$ cat config.mk
export PLATFORM = asap7
export DESIGN_NAME = seg_rom_scheduler
export DESIGN_NICKNAME = d
export VERILOG_FILES = /design/src/rtl/seg_rom_scheduler.sv
export SDC_FILE = /design/constraint.sdc
export NUM_CORES = 1
export LEC_CHECK = 0
export BUFFER_PORTS_ARGS = -buffer_cell BUFx2_ASAP7_75t_R
export CAP_MARGIN = 10
export CORE_MARGIN = 1.5
export CORE_UTILIZATION = 50
export CORNER = TC
export CTS_CLUSTER_DIAMETER = 30
export CTS_CLUSTER_SIZE = 14
export DETAILED_ROUTE_END_ITERATION = 10
export PLACE_DENSITY = 0.73
export SLEW_MARGIN = 20
export SYNTH_ARGS = -nofsm -noshare
export SYNTH_HDL_FRONTEND = slang
export SYNTH_SLANG_ARGS = --single-unit
$ cat constraint.sdc
# times in ps, capacitances in fF
create_clock -name clk -period 430 [get_ports clk]
set_clock_uncertainty 5 [all_clocks]
set_input_delay 0 -clock clk [delete_from_list [all_inputs] [get_ports clk]]
set_output_delay 0 -clock clk [all_outputs]
set_load 1 [all_outputs]
$ cat src/rtl/seg_rom_scheduler.sv
`default_nettype none
// ============================================================================
// Module   : seg_rom_scheduler
// Brief    : Sweeps snapshotted digit nibbles through one shared registered
//            7-segment ROM and latches each pattern into a per-digit register.
// Revision : 1.0 - initial release
// ============================================================================
module seg_rom_scheduler #(
    parameter int DATA_WIDTH  = 8,
    parameter int NUM_DIGITS  = 6,
    parameter int REFRESH_DIV = 50000
) (
    input  logic                             clk,
    input  logic                             reset_n,
    input  logic [4*NUM_DIGITS-1:0]          digits_in,
    input  logic [NUM_DIGITS-1:0]            blank_in,
    input  logic [NUM_DIGITS-1:0]            dp_in,
    input  logic                             force_update,
    output logic [3:0]                       rom_addr,
    input  logic [DATA_WIDTH-1:0]            rom_data,
    output logic [DATA_WIDTH*NUM_DIGITS-1:0] hex_out,
    output logic                             busy,
    output logic                             update_done
);

    localparam int c_CNT_W = (REFRESH_DIV > 1) ? $clog2(REFRESH_DIV) : 1;
    localparam int c_IDX_W = (NUM_DIGITS > 1) ? $clog2(NUM_DIGITS) : 1;

    localparam logic [c_CNT_W-1:0] c_CNT_MAX  = c_CNT_W'(REFRESH_DIV - 1);
    localparam logic [c_IDX_W-1:0] c_IDX_LAST = c_IDX_W'(NUM_DIGITS - 1);

    localparam logic [2:0] c_S_IDLE = 3'd0;
    localparam logic [2:0] c_S_LOAD = 3'd1;
    localparam logic [2:0] c_S_WAIT = 3'd2;
    localparam logic [2:0] c_S_CAPT = 3'd3;
    localparam logic [2:0] c_S_DONE = 3'd4;

    logic [2:0]                  r_state;
    logic [c_CNT_W-1:0]          r_cnt;
    logic [c_IDX_W-1:0]          r_idx;
    logic                        r_pending;
    logic                        r_busy;
    logic                        r_done;
    logic [3:0]                  r_rom_addr;
    logic [4*NUM_DIGITS-1:0]     r_snap_digits;
    logic [NUM_DIGITS-1:0]       r_snap_blank;
    logic [NUM_DIGITS-1:0]       r_snap_dp;
    logic [DATA_WIDTH-1:0]       r_hex [NUM_DIGITS];

    logic                        w_tick;
    logic                        w_start;
    logic [3:0]                  w_nibble;
    logic                        w_blank;
    logic                        w_dp;
    logic [DATA_WIDTH-1:0]       w_pattern;
    logic                        w_rom_dp_unused;

    assign w_tick          = (r_cnt == c_CNT_MAX);
    assign w_start         = (r_state == c_S_IDLE) && (w_tick || force_update || r_pending);
    // The ROM's own DP bit is ignored; the DP comes from the snapshot instead.
    assign w_rom_dp_unused = rom_data[DATA_WIDTH-1];
    assign w_pattern       = w_blank ? {DATA_WIDTH{1'b1}}
                                     : {~w_dp, rom_data[DATA_WIDTH-2:0]};

    always_comb begin
        w_nibble = 4'h0;
        w_blank  = 1'b0;
        w_dp     = 1'b0;
        for (int i = 0; i < NUM_DIGITS; i++) begin
            if (r_idx == c_IDX_W'(i)) begin
                w_nibble = r_snap_digits[4*i +: 4];
                w_blank  = r_snap_blank[i];
                w_dp     = r_snap_dp[i];
            end
        end
    end

    always_ff @(posedge clk or negedge reset_n) begin
        if (!reset_n) begin
            r_cnt <= '0;
        end else begin
            r_cnt <= w_tick ? '0 : r_cnt + c_CNT_W'(1);
        end
    end

    always_ff @(posedge clk or negedge reset_n) begin
        if (!reset_n) begin
            r_state       <= c_S_IDLE;
            r_idx         <= '0;
            r_pending     <= 1'b0;
            r_busy        <= 1'b0;
            r_done        <= 1'b0;
            r_rom_addr    <= 4'h0;
            r_snap_digits <= '0;
            r_snap_blank  <= '0;
            r_snap_dp     <= '0;
        end else begin
            r_done <= 1'b0;
            // Requests arriving outside IDLE collapse into one deferred sweep.
            if ((r_state != c_S_IDLE) && (w_tick || force_update)) begin
                r_pending <= 1'b1;
            end
            case (r_state)
                c_S_IDLE: begin
                    if (w_start) begin
                        r_snap_digits <= digits_in;
                        r_snap_blank  <= blank_in;
                        r_snap_dp     <= dp_in;
                        r_pending     <= 1'b0;
                        r_idx         <= '0;
                        r_busy        <= 1'b1;
                        r_state       <= c_S_LOAD;
                    end
                end
                c_S_LOAD: begin
                    r_rom_addr <= w_nibble;
                    r_state    <= c_S_WAIT;
                end
                c_S_WAIT: begin
                    r_state <= c_S_CAPT;
                end
                c_S_CAPT: begin
                    if (r_idx == c_IDX_LAST) begin
                        r_busy  <= 1'b0;
                        r_done  <= 1'b1;
                        r_state <= c_S_DONE;
                    end else begin
                        r_idx   <= r_idx + c_IDX_W'(1);
                        r_state <= c_S_LOAD;
                    end
                end
                c_S_DONE: begin
                    r_state <= c_S_IDLE;
                end
                default: begin
                    r_busy  <= 1'b0;
                    r_state <= c_S_IDLE;
                end
            endcase
        end
    end

    always_ff @(posedge clk or negedge reset_n) begin
        if (!reset_n) begin
            for (int i = 0; i < NUM_DIGITS; i++) begin
                r_hex[i] <= {DATA_WIDTH{1'b1}};
            end
        end else if (r_state == c_S_CAPT) begin
            for (int i = 0; i < NUM_DIGITS; i++) begin
                if (r_idx == c_IDX_W'(i)) begin
                    r_hex[i] <= w_pattern;
                end
            end
        end
    end

    for (genvar gi = 0; gi < NUM_DIGITS; gi++) begin : g_hex_pack
        assign hex_out[DATA_WIDTH*gi +: DATA_WIDTH] = r_hex[gi];
    end

    assign rom_addr    = r_rom_addr;
    assign busy        = r_busy;
    assign update_done = r_done;

endmodule
`default_nettype wire

==> results of run 1 <==
## logic make-up after synthesis
kind of cell / after synthesis
other cells: 1
flops: 113
compound gates: 165
simple gates: 92
xor+xnor: 10
buf+inv: 111
## flip-flops by register name (all words and copies together) (netlist names)
signal	cells
busy	1
hex_out	48
r_cnt	16
r_idx	3
r_pending	1
r_snap_blank	6
r_snap_digits	24
r_snap_dp	6
r_state	3
rom_addr	4
update_done	1
## final timing paths
check	startpoint	endpoint	slack [ps]
hold / removal	blank_in[5]	r_snap_blank[5]	0.3
setup reg to reg	r_cnt[0]	r_snap_digits[2]	34
setup / recovery	r_cnt[0]	r_snap_digits[2]	34
min in group asynchronous	reset_n	hex_out[37]	18
max in group asynchronous	reset_n	r_state[2]	262
hold reg to reg	hex_out[27]	hex_out[27]	52
## critical path, cell delays in order, from the launching register on
cell and delay (ps):
DFFASRHQNx1 76, OR4x1 62, OR4x1 65, AO21x2 70
BUFx6f 46, AOI21x1 19, BUFx2 20
## layer usage
| layer | wire, µm | share of wire |
|---|---|---|
| M7 | 0 | 0 |
| M6 | 0 | 0 |
| M5 | 66 | 0.034 |
| M4 | 223 | 0.11 |
| M3 | 1020 | 0.52 |
| M2 | 650 | 0.33 |
## layout make-up
| cell class | instances | area, µm² | share of cell area |
|---|---|---|---|
| flip-flops and latches | 113 | 42.8 | 0.372 |
| tie cells | 113 | 4.94 | 0.0429 |
| repair buffers | 306 | 23.2 | 0.202 |
| multi-input cells | 267 | 32.2 | 0.279 |
| clock buffers | 30 | 5.53 | 0.0480 |
| inverters | 83 | 3.63 | 0.0315 |
| clock inverters | 1 | 0.0729 | 0.000633 |
| well taps | 92 | 2.68 | 0.0233 |
## stage by stage
stage          power, µW  std cells  worst slack, ps  area (µm²)  hold WS, ps
2_1_floorplan       1040        604              119        85.9        -31.7
3_3_place_gp        1160        775             63.3        94.3         19.8
3_5_place_dp        1180        775             57.3        94.3         20.4
4_1_cts             1670        969             40.3         112        -56.3
5_1_grt             1750       1005             25.6         115      -0.0948
6_report            1690       1005             34.2         115        0.336
## Yosys cell counts
cell	number	share of area
DFFASRHQNx1	113	0.53
INVx1	83	0.045
AOI21x1	39	0.056
AOI211x1	37	0.080
NAND2x1	25	0.027
OA22x2	24	0.043
BUFx2	23	0.021
AND2x2	18	0.019
OA21x2	17	0.021
AOI22x1	15	0.027
OR3x1	14	0.015
AO21x1	12	0.013
OR4x1	12	0.015
AND3x1	8	0.0086
OR2x2	7	0.0076
NOR2x1	6	0.0065
OAI21x1	6	0.0086
XNOR2x2	6	0.012
OA211x2	5	0.0072
BUFx6f	4	0.0072
OAI22x1	4	0.0072
XOR2x2	4	0.0079
AO221x1	3	0.0054
AND4x1	1	0.0013
AO21x2	1	0.0013
AO22x1	1	0.0016
AOI221x1	1	0.0025
BUFx3	1	0.0011
NAND3x1	1	0.0020
TIEHIx1	1	0.00054
## power groups by stage
stage                     clock, µW  sequential (µW)  combinational [µW]
after floorplan                   0              563                 473
after global placement            0              577                 586
after detailed placement          0              580                 598
after CTS                       382              574                 712
after global routing            394              583                 768
final                           381              576                 734
## cells in the final DEF (no fill, tap or decap)
cell type    Yosys  final
NOR2x1           6      6
NAND3x1          1      1
AO21x2           1      2
INVx1           83     83
NAND2x1         25     25
OAI22x1          4      4
BUFx8            0      8
OA22x2          24     24
OA21x2          17     17
AND3x1           8      8
AOI21x1         39     39
AOI221x1         1      1
BUFx3            1      7
OR2x2            7      7
AO22x1           1      1
XOR2x2           4      4
BUFx24           0      2
BUFx6f           4      1
BUFx4            0      2
DFFASRHQNx1    113    113
OA211x2          5      5
BUFx10           0     19
AND2x2          18     18
AND4x1           1      1
XNOR2x2          6      6
AOI22x1         15     15
AOI211x1        37     37
AO221x1          3      3
BUFx2           23    297
OR4x1           12     12
TIEHIx1          1    113
INVx3            0      1
AO21x1          12     11
OAI21x1          6      6
OR3x1           14     14
==> impl_results.md, run 1 <==
- Status: finished clean
- Synth-to-Final Area Change: 42.1%
- Synth Area per Inst: 0.165 µm²
- P_sw: 574 µW
- Worst-path maximum fanout: 20
- Core Box Area: 158 µm²
- M3 Usage GRT: 0.192
- CTS max path bufs: 2
- DPL Wire Length: 1240 µm
- CTS tree: built
- Post-synthesis sequential area ratio: 0.529
- FILL cells: 701
- Cells on worst reg2reg path: 6
- Post-synthesis compound-gate area fraction: 0.274
- Die ar.: 247 µm²
- # rows: 46
- CTS sink count: 113
- Setup Viol. Count Final: 0
- Reg clk slew, reported paths: 14 ps
- PortBufs: 99
- Max cap viols: 0
- Depth of the CTS H-tree: 4
- Clk pwr share: 0.225
- Max-Slew Margin vs Limit: 0.518
- WP data required: 487 ps
- Comb power frac: 0.434
- Worst skew pair latency: 82 ps
- Starting Density: 0.514
- Layout cell share with drive strength beyond 1: 0.460
- First-pass GRT wire length: 2990 µm
- Tcrit/Tclk final: 0.921
- Final hold vios: 0
- Reg power frac: 0.341
- Vias in the first global route: 5842
- Synth Cell Area: 81.0 µm²
- DR DRC count: 0
- Area share of xor/xnor cells in the synthesized design: 0.0198
- Hold/Removal Path Class: input pin to flip-flop
- Max rail drop VDD: 4.04 mV
- Largest family of logic cells by synthesized area: compound AO/OA/AOI/OAI gates
- Simple logic cell fraction of the synthesized area: 0.103
- Die height: 15.7 µm
- Int Pwr: 1120 µW
- Top Ports: 101
- PD cells: 14700 nW/µm²
- Grt ovf: 0
- DRT iter0 DRCs: 131
- Horiz. Die Dim: 15.7 µm
- Total track usage: 0.0936
- RSZ-0062 raised after global routing: no
- GP Congestion: 0.551
- Worst slew pin tran: 154 ps
- CP arrival: 453 ps
- Adder-Cell Fraction of Synth Area: 0
- Setup TNS: 0 ps
- GR Util M4: 0.0283
- Yosys warnings: 1
- Avg WL per Cell: 1.95 µm
- Final #Nets: 948
- Final slew viol count: 0
- Final core occ: 0.730
- Pre-antenna DRT Iters: 4
- Resize count post-CTS: 0
- Worst setup SP type: flip-flop
- Final Critical Period: 396 ps
- Distinct cell type count after synthesis: 30
- Antenna Nets Post-Route: 0
- Via density: 6.54
- CP endpoint kind: flip-flop
- Largest net degree at the start of global routing: 93
- CTS Hold Bufs: 163
- Critical path class: flip-flop to flip-flop
- CTS root buffer: BUFx4
- Vias: 6572
- Max Freq: 2.53 GHz
- Wirelength, routed: 1960 µm
- ANT cells: 0
- Synthesized flop and latch total: 113
- Num CTS Buffers: 17
- Leakage: 0.0817 µW
- Post-CTS Setup Bufs: 0
- Switch share: 0.339
- Cells after synthesis: 492
- Hold-critical path depth: 7
- M2 GRT Util: 0.210
- Top Usage Layer GRT: M2
Power figures use the tool's default switching activity.
==> run 2, diff against run 1 <==
- BUFFER_PORTS_ARGS: -buffer_cell BUFx2_ASAP7_75t_R -> -buffer_cell BUFx4_ASAP7_75t_R
==> run 2 against run 1 <==
Effect of this change: wire length is 4.7% lower; flip-flop and latch count stayed put; final area is 0.92% higher; clock power is 5.5% lower; register-to-register slack better by 30 ps; critical path type unchanged; largest power group unchanged.
==> impl_results.md, run 2 (synthesized netlist as in run 1, its figures left out) <==
- Pre-antenna DRT Iters: 4 (unchanged)
- Max cap viols: 0 (unchanged)
- Reg-to-reg endpoint: r_snap_digits[2]
- Setup TNS: 0 ps (unchanged)
- Depth of the CTS H-tree: 4 (unchanged)
- CTS tree: built
- Max Freq: 2.74 GHz (+8.3%)
- Die height: 15.7 µm (unchanged)
- Worst Hold Launch: rom_data[4]
- CTS max path bufs: 2 (unchanged)
- Max rail drop VDD: 5.03 mV (+25%)
- Register-to-register setup slack: 65 ps (+30 ps)
- Leakage: 0.0855 µW (+4.6%)
- R2R Path Start: r_cnt[0]
- ANT cells: 0 (unchanged)
- Vias in the first global route: 5991 (+2.6%)
- PortBufs: 99 (unchanged)
- Final #Nets: 928 (-2.1%)
- CP endpoint kind: flip-flop
- Core Box Area: 158 µm² (unchanged)
- RSZ-0062 raised after global routing: no
- Synth-to-Final Area Change: 43.4%
- Grt ovf: 0 (unchanged)
- Resize count post-CTS: 0 (unchanged)
- Num CTS Buffers: 17 (unchanged)
- # rows: 46 (unchanged)
- Worst setup SP type: flip-flop
- CP arrival: 423 ps (-30 ps)
- Hold Crit Endpoint: hex_out[20]
- Worst slew pin tran: 159 ps (+4.56 ps)
- Starting Density: 0.514 (unchanged)
- Total track usage: 0.0932 (-0.000388)
- Final slew viol count: 0 (unchanged)
- Power, Total: 1710 µW (+0.89%)
- First-pass GRT wire length: 2970 µm (-0.50%)
- Horiz. Die Dim: 15.7 µm (unchanged)
- Antenna Nets Post-Route: 0 (unchanged)
- Most common cell after layout, fill and taps aside: BUFx2
- DRT iter0 DRCs: 154 (+18%)
- Layout cell share with drive strength beyond 1: 0.449 (-0.0115)
- GP Congestion: 0.549 (-0.38%)
- Hold-critical path depth: 5 (-2)
- Die ar.: 247 µm² (unchanged)
- Cells on worst reg2reg path: 6 (unchanged)
- Wirelength, routed: 1870 µm (-4.7%)
- DPL Wire Length: 1240 µm (-0.14%)
- Max-Slew Margin vs Limit: 0.504 (-0.0143)
- Setup Viol. Count Final: 0 (unchanged)
- PD cells: 14700 nW/µm² (about the same)
- Top Ports: 101 (unchanged)
- Largest net degree at the start of global routing: 93 (unchanged)
- Tcrit/Tclk final: 0.850 (-0.0708)
- Commonest cells after routing, fill and taps aside: 180 x BUFx2, 113 x DFFASRHQNx1, 113 x TIEHIx1
- Final Critical Period: 365 ps (-30.5 ps)
- Final hold vios: 0 (unchanged)
- Max reg flops: 48 (unchanged)
- Vias: 6266 (-4.7%)
- Worst skew pair latency: 82 ps (about the same)
- Worst-path maximum fanout: 20 (unchanged)
- CTS sink count: 113 (unchanged)
- CTS root buffer: BUFx4
- WP data required: 488 ps (about the same)
- Critical path class: flip-flop to flip-flop
- Via density: 6.35 (-2.8%)
- Hold/Removal Path Class: input pin to flip-flop
- Hold slack: 4.85 ps (+4.51 ps)
- Status: finished clean
- DR DRC count: 0 (unchanged)
- Reg clk slew, reported paths: 14 ps (about the same)
- Avg WL per Cell: 1.90 µm (-2.8%)
## run 2: cell types whose count changed in the layout (fill, tap and decap cells not counted), sizes merged
cell | before | now
INV | 84 | 89
BUF | 336 | 312
## run 2: per-stage QoR
stage | setup WS (ps) | utilization | instances | cell area, µm²
global placement | 87.3 | 0.616 | 775 | 97.1
floorplan | 119 | - | 604 | 85.9
detailed placement | 80.7 | 0.616 | 775 | 97.1
finish | 64.6 | 0.737 | 986 | 116
CTS | 71.6 | 0.725 | 969 | 114
global route | 53.6 | 0.737 | 986 | 116
## run 2: how the worst max path moves through the flow
stage,start,end,slack (ps)
after floorplan,r_cnt[0],r_snap_blank[5],119
after global placement,r_cnt[0],r_cnt[15],87
after detailed placement,r_cnt[0],r_cnt[15],81
after CTS,r_cnt[0],r_snap_digits[0],72
after global routing,r_cnt[0],r_snap_digits[2],54
final,r_cnt[0],r_snap_digits[2],65
## run 2: timing repair
item,4_1_cts,5_1_grt
hold endpoints to repair,122,129
hold buffers,162,15
setup buffers,0,0
## run 2: where the power goes
group	switching (µW)	leakage (µW)	internal, µW
clock	129	0.00755	230
sequential	88.6	0.0204	485
combinational	356	0.0575	417
total	574	0.0855	1130
## run 2: worst max-delay path, cell delays in order (launching register included)
cell and delay, ps:
DFFASRHQNx1 76, OR4x1 62, OR4x1 46, AO21x2 60, BUFx6f 48, AOI21x1 18
BUFx2 21
## run 2: area by class of cell
cell class	count	area (µm²)
Sequential cell	113	42.8
Fill cell	724	41.5
Multi-Input combinational cell	267	32.2
Timing Repair Buffer	286	24.6
Tie cell	113	4.94
Clock buffer	26	4.78
Inverter	83	3.63
Tap cell	92	2.68
Clock inverter	6	0.481
## run 2: routing by layer
| layer | GRT usage | wire [µm] | vias up |
|---|---|---|---|
| M1 | - | - | 2348 |
| M2 | 0.210 | 654 | 3414 |
| M3 | 0.190 | 940 | 434 |
| M4 | 0.0269 | 205 | 70 |
| M5 | 0.0290 | 71 | 0 |
| M6 | 0 | 0 | 0 |
| M7 | 0 | 0 | - |
==> run 3, diff against run 2 <==
- clock period: 430 -> 340 ps (I/O delays scaled with it)
==> run 3 against run 2 <==
Effect of this change: the flow now finishes with violations (negative hold slack); first-iteration DRC count fell by 23%; clock power is 37% higher; core utilization up 0.11 points; combinational power increased by 27%; flip-flop and latch count is the same; via count increased by 1.0%; critical path depth is 2 higher; worst setup slack lost 52 ps; register-to-register slack lost 52 ps; global-route usage decreased by 0.21 points; sequential power rose by 27%; critical endpoint is now r_snap_digits[6]; largest cell class unchanged.
==> impl_results.md, run 3 (synthesized netlist as in run 1, its figures left out) <==
- Status: complete, but fails checks
- Failing checks: negative hold slack
- Setup Viol. Count Final: 0 (unchanged)
- Horiz. Die Dim: 15.7 µm (unchanged)
- Total track usage: 0.0911 (-0.00209)
- Worst slew pin tran: 171 ps (+11.8 ps)
- Worst path max stage delay: 70 ps (-6 ps)
- WP data required: 408 ps (-79 ps)
- RSZ-0062 raised after global routing: no
- Setup TNS: 0 ps (unchanged)
- Pre-antenna DRT Iters: 4 (unchanged)
- Most common cell after layout, fill and taps aside: BUFx2
- CP endpoint kind: flip-flop
- Fin area: 116 µm² (+0.15%)
- Crit path buffers/inverters: 4 (+2)
- CTS sink count: 113 (unchanged)
- CP arrival: 396 ps (-27 ps)
- First-pass GRT wire length: 2920 µm (-1.8%)
- Via density: 6.41 (+0.93%)
- CTS max path bufs: 2 (unchanged)
- Commonest cells after routing, fill and taps aside: 177 x BUFx2, 113 x DFFASRHQNx1, 113 x TIEHIx1
- Depth of the CTS H-tree: 4 (unchanged)
- PD cells: 18900 nW/µm² (+29%)
- Switch share: 0.330 (-0.00646)
- Reg clk slew, reported paths: 14 ps (about the same)
- Final Critical Period: 328 ps (-37.9 ps)
- Critical path class: flip-flop to flip-flop
- PortBufs: 99 (unchanged)
- P_sw: 726 µW (+27%)
- Max-Slew Margin vs Limit: 0.467 (-0.0367)
- Worst-path maximum fanout: 44 (+120%)
- Grt ovf: 0 (unchanged)
- Max Freq: 3.05 GHz (+12%)
- Tcrit/Tclk final: 0.963 (+0.114)
- Die height: 15.7 µm (unchanged)
- Synth-to-Final Area Change: 43.6%
- DPL Wire Length: 1230 µm (-0.70%)
- Final hold vios: 1 (+1)
- Num CTS Buffers: 17 (unchanged)
- Area of placed instances: 97.8 µm² (+0.66%)
- Routed length on M3: 918 µm (-2.3%)
- Slowest CP cell: DFFASRHQNx1
- Worst skew pair latency: 83 ps (about the same)
- CTS root buffer: BUFx4
- Starting Density: 0.514 (unchanged)
- Resize count post-CTS: 0 (unchanged)
- DRT iter0 DRCs: 118 (-23%)
- Max cap viols: 0 (unchanged)
- Reg power frac: 0.331 (-0.005)
- CP cell instances: INVx1 -> OR4x1 -> OR4x1 -> BUFx6f -> AOI211x1 -> BUFx2 -> AOI21x1 -> BUFx2
- CTS Hold Bufs: 165 (+1.9%)
- Top Ports: 101 (unchanged)
- Hold/Removal Path Class: input pin to asynchronous set/reset pin
- ANT cells: 0 (unchanged)
- Largest delay share family, worst path: buffers and inverters
- Final core occ: 0.738 (+0.00111)
- Hold slack: -1.14 ps (-5.99 ps)
- Clk pwr share: 0.225 (+0.014)
- Leakage: 0.0863 µW (+0.93%)
- Layout cell share with drive strength beyond 1: 0.449 (+0.000616)
- Core Box Area: 158 µm² (unchanged)
- Worst setup SP type: flip-flop
- R2R Path Start: r_cnt[11]
- M2 WL: 645 µm (-1.4%)
- Vias in the first global route: 5927 (-1.1%)
- Antenna Nets Post-Route: 0 (unchanged)
- GP Congestion: 0.558 (+1.7%)
- DR DRC count: 0 (unchanged)
- Post-CTS Setup Bufs: 0 (unchanged)
- Comb power frac: 0.444 (-0.009)
- Vias: 6331 (+1.0%)
- CP Launch Point: r_cnt[11]
- Largest net degree at the start of global routing: 77 (-17%)
- Max rail drop VDD: 5.57 mV (+11%)
- # rows: 46 (unchanged)
- Max reg flops: 48 (unchanged)
- CTS tree: built
- M4 wire length: 201 µm (-2.0%)
- Wirelength, routed: 1830 µm (-2.4%)
- Final slew viol count: 0 (unchanged)
- Int Pwr: 1480 µW (+30%)
- Die ar.: 247 µm² (unchanged)
- Final #Nets: 929 (+0.11%)
- Avg WL per Cell: 1.85 µm (-2.4%)
==> run 3: routing by layer <==
metal	GRT usage	vias to the layer above	share of wire
M7	0	-	0
M6	0	0	0
M5	0.0272	0	0.034
M4	0.0251	66	0.11
M2	0.206	3489	0.35
M3	0.186	426	0.50
M1	-	2350	-
==> run 3: final timing paths <==
check	to	slack (ps)	cells after the start
hold / removal	hex_out[34]	-1	4
setup / recovery	r_snap_digits[6]	13	8
setup reg to reg	r_snap_digits[6]	13	8
hold reg to reg	hex_out[26]	52	1
max in group asynchronous	hex_out[38]	182	5
min in group clk	hex_out[20]	5	5
==> run 3: power by group through the flow <==
stage          registers (µW)  clock network (µW)  logic (µW)
2_1_floorplan             712                   0         598
3_3_place_gp              733                   0         808
3_5_place_dp              735                   0         820
4_1_cts                   728                 498         968
5_1_grt                   739                 512        1030
6_report                  730                 494         978
==> run 3: through the flow <==
stage	std cells	worst slack, ps	total power [µW]
final	987	12.5	2200
after global routing	987	8.11	2280
after CTS	976	24.3	2190
after detailed placement	779	33.7	1560
after global placement	779	37.7	1540
after floorplan	604	29.3	1310
==> run 3: worst reg2reg max path, stage delays in order, from the launching register on <==
cell and delay (ps):
DFFASRHQNx1 70, INVx1 20, OR4x1 39, OR4x1 45, BUFx6f 34, AOI211x1 52, BUFx2 26, AOI21x1 8
BUFx2 20
==> run 3: cell type report <==
| type | count | area [µm²] |
|---|---|---|
| Sequential cell | 113 | 42.8 |
| Fill cell | 684 | 41.3 |
| Multi-Input combinational cell | 267 | 32.2 |
| Timing Repair Buffer | 287 | 24.3 |
| Clock buffer | 28 | 5.42 |
| Tie cell | 113 | 4.94 |
| Inverter | 83 | 3.63 |
| Tap cell | 92 | 2.68 |
| Clock inverter | 4 | 0.321 |
